`src/rtl/cache_ctrl_fsm_n_if.sv`:
```
// Bus bundle for the N-way cache controller: CPU request, tag/status
// inputs, array write strobes and the writeback/refill channels.
interface cache_ctrl_fsm_n_if #(
  parameter int WAYS       = 4,
  parameter int LINE_BEATS = 4
);
  localparam int WAY_W  = $clog2(WAYS);
  localparam int BEAT_W = (LINE_BEATS > 1) ? $clog2(LINE_BEATS) : 1;

  logic              req_valid;
  logic              req_ready;
  logic              req_we;
  logic              hit;
  logic [WAY_W-1:0]  hit_way;
  logic [2*WAYS-1:0] st_bits;
  logic [WAYS-2:0]   plru_state;
  logic [WAY_W-1:0]  acc_way;
  logic              st_we;
  logic [1:0]        st_new;
  logic              plru_we;
  logic [WAYS-2:0]   plru_new;
  logic              aw_valid;
  logic              aw_ready;
  logic              w_valid;
  logic              w_ready;
  logic              w_last;
  logic              b_valid;
  logic              ar_valid;
  logic              ar_ready;
  logic              r_valid;
  logic [BEAT_W-1:0] beat_idx;
  logic              line_we;
  logic              resp_valid;
  logic              resp_ready;

  modport master (
    input  req_valid, req_we, hit, hit_way, st_bits, plru_state,
    input  aw_ready, w_ready, b_valid, ar_ready, r_valid, resp_ready,
    output req_ready, acc_way, st_we, st_new, plru_we, plru_new,
    output aw_valid, w_valid, w_last, ar_valid, beat_idx, line_we,
    output resp_valid
  );

  modport slave (
    output req_valid, req_we, hit, hit_way, st_bits, plru_state,
    output aw_ready, w_ready, b_valid, ar_ready, r_valid, resp_ready,
    input  req_ready, acc_way, st_we, st_new, plru_we, plru_new,
    input  aw_valid, w_valid, w_last, ar_valid, beat_idx, line_we,
    input  resp_valid
  );
endinterface

```
`src/rtl/cache_ctrl_fsm_n.sv`:
```
// N-way cache controller FSM: hit/miss sequencing, invalid-first/PLRU
// victim choice, dirty writeback and line refill.
module cache_ctrl_fsm_n #(
  parameter int WAYS       = 4,
  parameter int LINE_BEATS = 4
) (
  input logic                clk,
  input logic                rst_n,
  cache_ctrl_fsm_n_if.master bus
);
  localparam int WAY_W  = $clog2(WAYS);
  localparam int BEAT_W = (LINE_BEATS > 1) ? $clog2(LINE_BEATS) : 1;
  localparam logic [BEAT_W-1:0] LAST = BEAT_W'(LINE_BEATS - 1);

  typedef enum logic [3:0] {
    IDLE, LOOKUP, WB_AW, WB_W, WB_B, RF_AR, RF_R, UPDATE, RESP
  } state_t;

  state_t            state;
  logic              we_q;
  logic              req_ready;
  logic [WAY_W-1:0]  acc_way;
  logic              st_we;
  logic [1:0]        st_new;
  logic              plru_we;
  logic [WAYS-2:0]   plru_new;
  logic              aw_valid;
  logic              w_valid;
  logic              w_last;
  logic              ar_valid;
  logic [BEAT_W-1:0] beat_idx;
  logic              resp_valid;
  logic [WAY_W-1:0]  vic;
  logic              vic_dirty;

  function automatic logic tree_bit(
    input logic [WAYS-2:0] tree,
    input int              node
  );
    logic b;
    b = 1'b0;
    for (int n = 0; n < WAYS - 1; n++)
      if (n == node) b = tree[n];
    return b;
  endfunction

  function automatic logic [WAY_W-1:0] victim(
    input logic [2*WAYS-1:0] st,
    input logic [WAYS-2:0]   tree
  );
    logic             found;
    logic [WAY_W-1:0] v;
    int               node;
    found = 1'b0;
    v     = '0;
    node  = 0;
    for (int w = 0; w < WAYS; w++)
      if (!found && !st[2*w]) begin
        v     = WAY_W'(w);
        found = 1'b1;
      end
    if (!found) begin
      for (int l = 0; l < WAY_W; l++)
        node = tree_bit(tree, node) ? 2*node + 2 : 2*node + 1;
      v = WAY_W'(node - (WAYS - 1));
    end
    return v;
  endfunction

  // Every node on the way's path is pointed at the opposite subtree.
  function automatic logic [WAYS-2:0] plru_upd(
    input logic [WAYS-2:0]  tree,
    input logic [WAY_W-1:0] way
  );
    logic [WAYS-2:0] t;
    logic            b;
    int              node;
    t    = tree;
    node = 0;
    for (int l = 0; l < WAY_W; l++) begin
      b = way[WAY_W-1-l];
      for (int n = 0; n < WAYS - 1; n++)
        if (n == node) t[n] = ~b;
      node = b ? 2*node + 2 : 2*node + 1;
    end
    return t;
  endfunction

  assign vic = victim(bus.st_bits, bus.plru_state);

  always_comb begin
    vic_dirty = 1'b0;
    for (int w = 0; w < WAYS; w++)
      if (WAY_W'(w) == vic)
        vic_dirty = bus.st_bits[2*w+1] & bus.st_bits[2*w];
  end

  always_ff @(posedge clk or negedge rst_n) begin
    if (!rst_n) begin
      state      <= IDLE;
      we_q       <= 1'b0;
      req_ready  <= 1'b1;
      acc_way    <= '0;
      st_we      <= 1'b0;
      st_new     <= 2'b00;
      plru_we    <= 1'b0;
      plru_new   <= '0;
      aw_valid   <= 1'b0;
      w_valid    <= 1'b0;
      w_last     <= 1'b0;
      ar_valid   <= 1'b0;
      beat_idx   <= '0;
      resp_valid <= 1'b0;
    end else begin
      st_we   <= 1'b0;
      plru_we <= 1'b0;
      case (state)
        IDLE: if (bus.req_valid) begin
          we_q      <= bus.req_we;
          req_ready <= 1'b0;
          state     <= LOOKUP;
        end
        LOOKUP: if (bus.hit) begin
          acc_way    <= bus.hit_way;
          plru_we    <= 1'b1;
          plru_new   <= plru_upd(bus.plru_state, bus.hit_way);
          st_we      <= we_q;
          st_new     <= 2'b11;
          resp_valid <= 1'b1;
          state      <= RESP;
        end else begin
          acc_way <= vic;
          if (vic_dirty) begin
            aw_valid <= 1'b1;
            state    <= WB_AW;
          end else begin
            ar_valid <= 1'b1;
            state    <= RF_AR;
          end
        end
        WB_AW: if (bus.aw_ready) begin
          aw_valid <= 1'b0;
          w_valid  <= 1'b1;
          w_last   <= (LAST == '0);
          state    <= WB_W;
        end
        WB_W: if (bus.w_ready) begin
          if (beat_idx == LAST) begin
            w_valid  <= 1'b0;
            w_last   <= 1'b0;
            beat_idx <= '0;
            state    <= WB_B;
          end else begin
            beat_idx <= beat_idx + BEAT_W'(1);
            w_last   <= ((beat_idx + BEAT_W'(1)) == LAST);
          end
        end
        WB_B: if (bus.b_valid) begin
          ar_valid <= 1'b1;
          state    <= RF_AR;
        end
        RF_AR: if (bus.ar_ready) begin
          ar_valid <= 1'b0;
          state    <= RF_R;
        end
        RF_R: if (bus.r_valid) begin
          if (beat_idx == LAST) begin
            beat_idx <= '0;
            st_we    <= 1'b1;
            st_new   <= {we_q, 1'b1};
            plru_we  <= 1'b1;
            plru_new <= plru_upd(bus.plru_state, acc_way);
            state    <= UPDATE;
          end else begin
            beat_idx <= beat_idx + BEAT_W'(1);
          end
        end
        UPDATE: begin
          resp_valid <= 1'b1;
          state      <= RESP;
        end
        RESP: if (bus.resp_ready) begin
          resp_valid <= 1'b0;
          req_ready  <= 1'b1;
          state      <= IDLE;
        end
        default: state <= IDLE;
      endcase
    end
  end

  assign bus.req_ready  = req_ready;
  assign bus.acc_way    = acc_way;
  assign bus.st_we      = st_we;
  assign bus.st_new     = st_new;
  assign bus.plru_we    = plru_we;
  assign bus.plru_new   = plru_new;
  assign bus.aw_valid   = aw_valid;
  assign bus.w_valid    = w_valid;
  assign bus.w_last     = w_last;
  assign bus.ar_valid   = ar_valid;
  assign bus.beat_idx   = beat_idx;
  assign bus.line_we    = (state == RF_R) && bus.r_valid;
  assign bus.resp_valid = resp_valid;
endmodule

```
`src/flat_wrapper.sv`:
```
// flat-port wrapper written by rule: the top's interface ports become plain ports
module cache_ctrl_fsm_n_flat 
#(
  parameter int WAYS       = 4,
  parameter int LINE_BEATS = 4
)
  (clk, rst_n, bus_req_valid, bus_req_we, bus_hit, bus_hit_way, bus_st_bits, bus_plru_state, bus_aw_ready, bus_w_ready, bus_b_valid, bus_ar_ready, bus_r_valid, bus_resp_ready, bus_req_ready, bus_acc_way, bus_st_we, bus_st_new, bus_plru_we, bus_plru_new, bus_aw_valid, bus_w_valid, bus_w_last, bus_ar_valid, bus_beat_idx, bus_line_we, bus_resp_valid);
  cache_ctrl_fsm_n_if #(.WAYS(WAYS), .LINE_BEATS(LINE_BEATS)) bus_i ();
  input logic clk;
  input logic rst_n;
  input wire logic [$bits(bus_i.req_valid)-1:0] bus_req_valid;
  input wire logic [$bits(bus_i.req_we)-1:0] bus_req_we;
  input wire logic [$bits(bus_i.hit)-1:0] bus_hit;
  input wire logic [$bits(bus_i.hit_way)-1:0] bus_hit_way;
  input wire logic [$bits(bus_i.st_bits)-1:0] bus_st_bits;
  input wire logic [$bits(bus_i.plru_state)-1:0] bus_plru_state;
  input wire logic [$bits(bus_i.aw_ready)-1:0] bus_aw_ready;
  input wire logic [$bits(bus_i.w_ready)-1:0] bus_w_ready;
  input wire logic [$bits(bus_i.b_valid)-1:0] bus_b_valid;
  input wire logic [$bits(bus_i.ar_ready)-1:0] bus_ar_ready;
  input wire logic [$bits(bus_i.r_valid)-1:0] bus_r_valid;
  input wire logic [$bits(bus_i.resp_ready)-1:0] bus_resp_ready;
  output wire logic [$bits(bus_i.req_ready)-1:0] bus_req_ready;
  output wire logic [$bits(bus_i.acc_way)-1:0] bus_acc_way;
  output wire logic [$bits(bus_i.st_we)-1:0] bus_st_we;
  output wire logic [$bits(bus_i.st_new)-1:0] bus_st_new;
  output wire logic [$bits(bus_i.plru_we)-1:0] bus_plru_we;
  output wire logic [$bits(bus_i.plru_new)-1:0] bus_plru_new;
  output wire logic [$bits(bus_i.aw_valid)-1:0] bus_aw_valid;
  output wire logic [$bits(bus_i.w_valid)-1:0] bus_w_valid;
  output wire logic [$bits(bus_i.w_last)-1:0] bus_w_last;
  output wire logic [$bits(bus_i.ar_valid)-1:0] bus_ar_valid;
  output wire logic [$bits(bus_i.beat_idx)-1:0] bus_beat_idx;
  output wire logic [$bits(bus_i.line_we)-1:0] bus_line_we;
  output wire logic [$bits(bus_i.resp_valid)-1:0] bus_resp_valid;
  assign bus_i.req_valid = bus_req_valid;
  assign bus_i.req_we = bus_req_we;
  assign bus_i.hit = bus_hit;
  assign bus_i.hit_way = bus_hit_way;
  assign bus_i.st_bits = bus_st_bits;
  assign bus_i.plru_state = bus_plru_state;
  assign bus_i.aw_ready = bus_aw_ready;
  assign bus_i.w_ready = bus_w_ready;
  assign bus_i.b_valid = bus_b_valid;
  assign bus_i.ar_ready = bus_ar_ready;
  assign bus_i.r_valid = bus_r_valid;
  assign bus_i.resp_ready = bus_resp_ready;
  assign bus_req_ready = bus_i.req_ready;
  assign bus_acc_way = bus_i.acc_way;
  assign bus_st_we = bus_i.st_we;
  assign bus_st_new = bus_i.st_new;
  assign bus_plru_we = bus_i.plru_we;
  assign bus_plru_new = bus_i.plru_new;
  assign bus_aw_valid = bus_i.aw_valid;
  assign bus_w_valid = bus_i.w_valid;
  assign bus_w_last = bus_i.w_last;
  assign bus_ar_valid = bus_i.ar_valid;
  assign bus_beat_idx = bus_i.beat_idx;
  assign bus_line_we = bus_i.line_we;
  assign bus_resp_valid = bus_i.resp_valid;
  cache_ctrl_fsm_n #(.WAYS(WAYS), .LINE_BEATS(LINE_BEATS)) u_core (.clk(clk), .rst_n(rst_n), .bus(bus_i));
endmodule
```
`config.mk`:
```
export PLATFORM = asap7
export DESIGN_NAME = cache_ctrl_fsm_n_flat
export DESIGN_NICKNAME = d
export VERILOG_FILES = /design/src/rtl/cache_ctrl_fsm_n_if.sv /design/src/rtl/cache_ctrl_fsm_n.sv /design/src/flat_wrapper.sv
export SDC_FILE = /design/constraint.sdc
export NUM_CORES = 1
export LEC_CHECK = 0
export ABC_CLOCK_PERIOD_IN_PS = 505
export BUFFER_PORTS_ARGS = -buffer_cell BUFx2_ASAP7_75t_R
export CAP_MARGIN = 25
export CORE_MARGIN = 2
export CORE_UTILIZATION = 54
export CORNER = WC
export DETAILED_ROUTE_END_ITERATION = 10
export PLACE_DENSITY = 0.86
export SYNTH_ARGS = -nofsm -noshare
export SYNTH_HDL_FRONTEND = slang
export SYNTH_SLANG_ARGS = --single-unit
```
`constraint.sdc`:
```
# times in ps, capacitances in fF
create_clock -name clk -period 505 [get_ports clk]
set_input_delay 101 -clock clk [delete_from_list [all_inputs] [get_ports clk]]
set_output_delay 101 -clock clk [all_outputs]
set_load 2 [all_outputs]
```
==> results of run 1 <==
critical path, stage by stage, from the launching register on:
cell         delay, ps
DFFASRHQNx1        147
INVx5               25
AND4x2              71
AND2x4              37
BUFx2               31
cell usage after synthesis, types with 3 or more instances:
| cell | number |
|---|---|
| AND2x2 | 5 |
| AND3x1 | 8 |
| AND4x2 | 4 |
| AO21x1 | 12 |
| AO31x2 | 3 |
| AO32x1 | 3 |
| AOI21x1 | 6 |
| DFFASRHQNx1 | 22 |
| INVx1 | 28 |
| INVx2 | 3 |
| NAND2x1 | 14 |
| NOR2x1 | 10 |
| OA211x2 | 4 |
| OAI21x1 | 10 |
| OR2x2 | 3 |
| OR3x1 | 4 |
| OR4x2 | 3 |
power by group:
| group | total (W) | leakage, nW | internal [W] | switching, W |
|---|---|---|---|---|
| combinational | 0.000132 | 200 | 0.0000632 | 0.0000688 |
| clock | 0.0000181 | 3.89 | 0.00000552 | 0.0000126 |
| sequential | 0.0000813 | 53.3 | 0.0000639 | 0.0000173 |
flip-flops by register name (all words and copies together), names as in the netlist:
register / flops
u_core.bus.plru_we: 1
u_core.bus.st_we: 1
u_core.bus.beat_idx: 2
u_core.state: 4
u_core.bus.acc_way: 2
u_core.bus.resp_valid: 1
u_core.bus.ar_valid: 1
u_core.bus.plru_new: 3
u_core.bus.w_last: 1
u_core.bus.req_ready: 1
u_core.bus.w_valid: 1
u_core.bus.aw_valid: 1
u_core.we_q: 1
u_core.bus.st_new: 2
path summary, 6_finish.rpt:
check | slack, ps | depth (start not counted) | startpoint | end
worst max register to register | 48 | 7 | u_core.state[2] | u_core.state[0]
min in group clk | 49 | 2 | bus_req_we | u_core.we_q
worst min-delay path | 39 | 1 | rst_n | u_core.bus.plru_new[1]
worst max-delay path | 20 | 4 | u_core.state[1] | bus_line_we
max in group asynchronous | 383 | 1 | rst_n | u_core.bus.req_ready
worst min register to register | 84 | 1 | u_core.bus.aw_valid | u_core.bus.aw_valid
through the flow:
step,hold slack [ps],area [um2],worst slack (ps),util [%]
floorplan,58.2,23.1,96.3,-
global placement,82.2,26.7,53.0,67.9
detailed placement,85.8,26.7,45.2,67.9
CTS,40.5,27.0,4.23,68.9
global route,40.0,27.2,8.91,69.2
finish,39.0,27.2,20.2,69.2
kinds of logic after synthesis:
| family | share of synthesized area (%) |
|---|---|
| simple gates | 25.1 |
| buf+inv | 11.2 |
| other cells | 0.197 |
| flops | 37.6 |
| compound gates | 24.5 |
| xor+xnor | 1.45 |
final cells by class:
| cell class | instances | area share [%] |
|---|---|---|
| Multi-Input combinational cell | 106 | 41.6 |
| Sequential cell | 22 | 30.7 |
| Timing Repair Buffer | 47 | 12.6 |
| Tie cell | 22 | 3.54 |
| Inverter | 32 | 5.53 |
| Clock buffer | 3 | 0.805 |
| Tap cell | 46 | 4.94 |
| Clock inverter | 1 | 0.268 |
per-layer routing:
layer	global-route usage [%]	vias to the layer above	part of all wire (%)
M1	-	671	-
M2	10.7	890	37
M3	10.3	97	49
M4	2.05	26	9.4
M5	1.55	0	4.8
M6	0	0	0
M7	0	-	0
repair_timing:
item                                    CTS  global route
gates resized for setup                   0             0
hold buffers                              0             0
gates cloned                              0             0
setup buffers                             1             2
endpoints found under the setup margin    1             1
==> run metrics, run 1 <==
TritonCTS Buffers=3; Mapped Cells=167; Yosys top cell area share=37.6%; Core Box Area=39.2 um2; DRC viols=0; IO Pins=42; Max-cap violations=0; Final Non-Filler Cells=279; area of the multi-input gates=11.3 um2; sequential fraction of the synthesis area=37.6%; Async S/R FF share, synth=100%; Root Driver=BUFx2; critical path class=flip-flop to primary output; worst slew pin tran=150 ps; Netlist cell types=36; total wire length=458 um; DRT Pass-1 Iters=3; Antenna diodes=0; DR vias/cell=6.04; most common cell after layout, fill and taps aside=BUFx2; Post-Route Skew=8.26 ps; Total Power=0.000232 W; IO buf count=41; WL M3=224 um; outcome=completed; Avg Cell Area, Syn=0.133 um2; YS warnings=1; Layout area overhead=22.6%; startpoint types=flip-flop; Register Area=8.34 um2; Mapped Area=22.2 um2; final worst path period share=96.0%; arrival time worst endpoint=384 ps; CTS tree=done; total gr overflow=0; RSZ-0062 raised after global routing=no; Fillers=234; PwrDens=8530 mW/mm2; routability cong.=0.508; buffer depth of the longest clock path=2; Clk Latency, worst-skew pair=72 ps; most frequent cells in the layout=BUFx2, INVx1, DFFASRHQNx1, TIEHIx1, NAND2x1; Hold Fails Final Rpt=0; #FFs+latches synth=22; DRT iter0 DRCs=33; Antenna Nets Post-Route=0; Die H=10.4 um; Placed Cells=272; largest net degree at the start of global routing=23; Synth area leaders=DFFASRHQNx1, INVx1, NAND2x1, OAI21x1, AO21x1; worst endpoint required time=404 ps; first-pass GRT wire length=743 um; maximum vdd ir drop=2.73 mV; DR WL/cell=1.64 um; number of global-route vias before repair=1578; Die W=10.4 um; M4 wire len=43 um; worst hold path type=input pin to async pin; M2 wire length=168 um; H-Tree Depth=1; Leakage=257 nW; # nets final=258; Total GRT Usage=5.06%; cell taking the most area after synthesis=DFFASRHQNx1; share of cells above drive strength 1=38.2%; placed wire-length estimate=389 um; DR vias=1684; f_max=2.06 GHz; crit-path max FO=7; Setup TNS=0 ps; # rows=23; final setup violation count=0; worst relative slew slack=53.2%; Final min period=485 ps; Slew Viols, Final=0; CP Capture Type=primary output; die area=108 um2; clock-pin slew of the registers on the worst-case setup and hold paths=62 ps; CTS sink count=22; Starting Density=56.5%; Most used DFF post-synth=DFFASRHQNx1
(Power assumes the default switching activity.)
==> inputs of run 2 (changes only) <==
--- a/config.mk
+++ b/config.mk
@@ -5,7 +5,7 @@
 export SDC_FILE = /design/constraint.sdc
 export NUM_CORES = 1
 export LEC_CHECK = 0
-export ABC_CLOCK_PERIOD_IN_PS = 505
+export ABC_CLOCK_PERIOD_IN_PS = 500
 export BUFFER_PORTS_ARGS = -buffer_cell BUFx2_ASAP7_75t_R
 export CAP_MARGIN = 25
 export CORE_MARGIN = 2
==> constraint.sdc (replaced) <==
# times in ps, capacitances in fF
create_clock -name clk -period 500 [get_ports clk]
set_input_delay 100 -clock clk [delete_from_list [all_inputs] [get_ports clk]]
set_output_delay 100 -clock clk [all_outputs]
set_load 2 [all_outputs]
==> run metrics, run 2 (same netlist as run 1, synthesis figures left out) <==
outcome=completed; Switching Fraction=41.5% (-1.1 points); CTS sink count=22 (unchanged); arrival time worst endpoint=386 ps (+2 ps); DRT Pass-1 Iters=4 (+1); worst hold path type=input pin to async pin; Die W=10.4 um (unchanged); IO Pins=42 (unchanged); number of flip-flops in the largest register=4 (unchanged); die area=108 um2 (unchanged); crit-path max FO=7 (unchanged); startpoint types=flip-flop; final setup margin=14.0 ps (-6.18 ps); number of global-route vias before repair=1586 (+0.51%); Antenna diodes=0 (unchanged); Core Box Area=39.2 um2 (unchanged); critical path class=flip-flop to primary output; placed wire-length estimate=385 um (-0.95%); final hold slack=40.4 ps (+1.46 ps); Comb pwr share=57.9% (+0.8 points); clock-pin slew of the registers on the worst-case setup and hold paths=59 ps (-3 ps); Layout area overhead=24.0%; Clk Latency, worst-skew pair=71 ps (about the same); PwrDens=8720 mW/mm2 (+2.2%); worst endpoint required time=400 ps (-4 ps); M3 usage=10.5% (+0.22 points); max incr delay on CP=103 ps (-44 ps); DRT iter0 DRCs=30 (-9.1%); CP Buf/Inv Count=3 (+1); grt M4 use=1.94% (-0.11 points); Slew Viols, Final=0 (unchanged); M2 usage=10.7% (about the same); Max-cap violations=0 (unchanged); f_max=2.06 GHz; most frequent cells in the layout=BUFx2, INVx1, DFFASRHQNx1, TIEHIx1, NAND2x1; maximum vdd ir drop=2.79 mV (+2.0%); Pint=0.000140 W (+5.5%); Sw Pwr=0.0000995 W (+0.72%); top flop regs=u_core.state: 4 flops, u_core.bus.plru_new: 3 flops; dpl cell area=26.7 um2 (+0.27%); area of the multi-input gates=11.3 um2 (unchanged); Starting Density=56.5% (unchanged); first-pass GRT wire length=748 um (+0.67%); CTS tree=done; H-Tree Depth=1 (unchanged); Total GRT Usage=5.16% (+0.10 points); Design Area, Final=27.5 um2 (+1.2%); Register Area=8.34 um2 (unchanged); dpl ws=56.1 ps (+10.9 ps); IO buf count=41 (unchanged); Leakage=263 nW (+2.1%); share of cells above drive strength 1=39.0% (+0.79 points); slowest stage cell, crit path=DFFASRHQNx1; Final min period=486 ps; DRC viols=0 (unchanged); Clock Power Share=9.3% (+1.5 points); worst relative slew slack=54.5% (+1.3 points); Post-Route Skew=7.42 ps (-0.843 ps); GR peak layer=M2; Util after Layout=70.0% (+0.82 points); register share of total power=32.7% (-2.4 points); DR vias/cell=6.11 (+1.3%); Die H=10.4 um (unchanged); routability cong.=0.515 (+1.4%); Hold Fails Final Rpt=0 (unchanged); largest net degree at the start of global routing=23 (unchanged); most common cell after layout, fill and taps aside=BUFx2; total wire length=457 um (-0.22%); # rows=23 (unchanged); Worst path most repeated cell=BUFx2; DR vias=1724 (+2.4%); Antenna Nets Post-Route=0 (unchanged); Root Driver=BUFx2; final setup violation count=0 (unchanged); # nets final=261 (+1.2%); total gr overflow=0 (unchanged); crit-path cells=BUFx2 > INVx5 > AND4x2 > AND2x4 > BUFx2; Biggest register=u_core.state; DR WL/cell=1.62 um (-1.3%); worst slew pin tran=146 ps (-4.26 ps); Fillers=221 (-5.6%); CP Capture Type=primary output; crit-path leading delay family=buffers and inverters; TritonCTS Buffers=3 (unchanged); final worst path period share=97.2%; buffer depth of the longest clock path=2 (unchanged)
[run 2: changes by cell type in the layout (fill, tap and decap cells not counted), sizes merged]
cell and delta:
BUF +4, INV -1
[run 2: stage by stage]
step / std cells / TNS (ps) / total power [W]
global placement: 273 / 0 / 0.000214
detailed placement: 273 / 0 / 0.000215
global route: 282 / -1.52 / 0.000250
floorplan: 188 / 0 / 0.000193
finish: 282 / 0 / 0.000240
CTS: 280 / 0 / 0.000239
[run 2: worst paths after layout]
path | startpoint | to | slack, ps | cells after the start
hold reg to reg | u_core.bus.w_last | u_core.bus.w_last | 81 | 1
setup / recovery | u_core.state[1] | bus_line_we | 14 | 5
min in group clk | bus_req_we | u_core.we_q | 48 | 2
max in group asynchronous | rst_n | u_core.bus.req_ready | 383 | 1
hold / removal | rst_n | u_core.bus.beat_idx[0] | 40 | 1
setup reg to reg | u_core.state[1] | u_core.state[0] | 57 | 8
[run 2: per-layer routing]
layer	wire, um	share of wire (%)
M2	158	35
M3	228	50
M4	46	10
M5	23	5.0
M6	0	0
M7	0	0
[run 2: final cells by class]
type / count / area share [%]
timing repair buffer: 50 / 13.3
tie: 22 / 3.50
clock buffer: 4 / 1.43
multi-input combinational: 106 / 41.1
inverter: 32 / 5.46
tap: 46 / 4.88
sequential: 22 / 30.3
[run 2: what timing repair did]
action / in CTS / in global routing
endpoints found under the setup margin: 1 / 1
hold buffers: 0 / 0
gates resized for setup: 0 / 0
setup buffers: 3 / 2
hold endpoints to repair: 0 / 0
[run 2: worst reg2reg max path: stages, from the launching register on]
cell and delay [ps]:
DFFASRHQNx1 103, BUFx2 38, BUFx2 33, AND3x2 33, OA211x2 56, AOI21x1 20
AND4x2 70, AND2x2 40, AO21x2 29
[run 2: power by group through the flow]
| stage | registers [W] | logic (W) | clock network [W] |
|---|---|---|---|
| final | 0.0000785 | 0.000139 | 0.0000223 |
| after global routing | 0.0000796 | 0.000146 | 0.0000240 |
| after CTS | 0.0000797 | 0.000137 | 0.0000226 |
| after detailed placement | 0.0000840 | 0.000131 | 0 |
| after global placement | 0.0000838 | 0.000130 | 0 |
| after floorplan | 0.0000796 | 0.000113 | 0 |
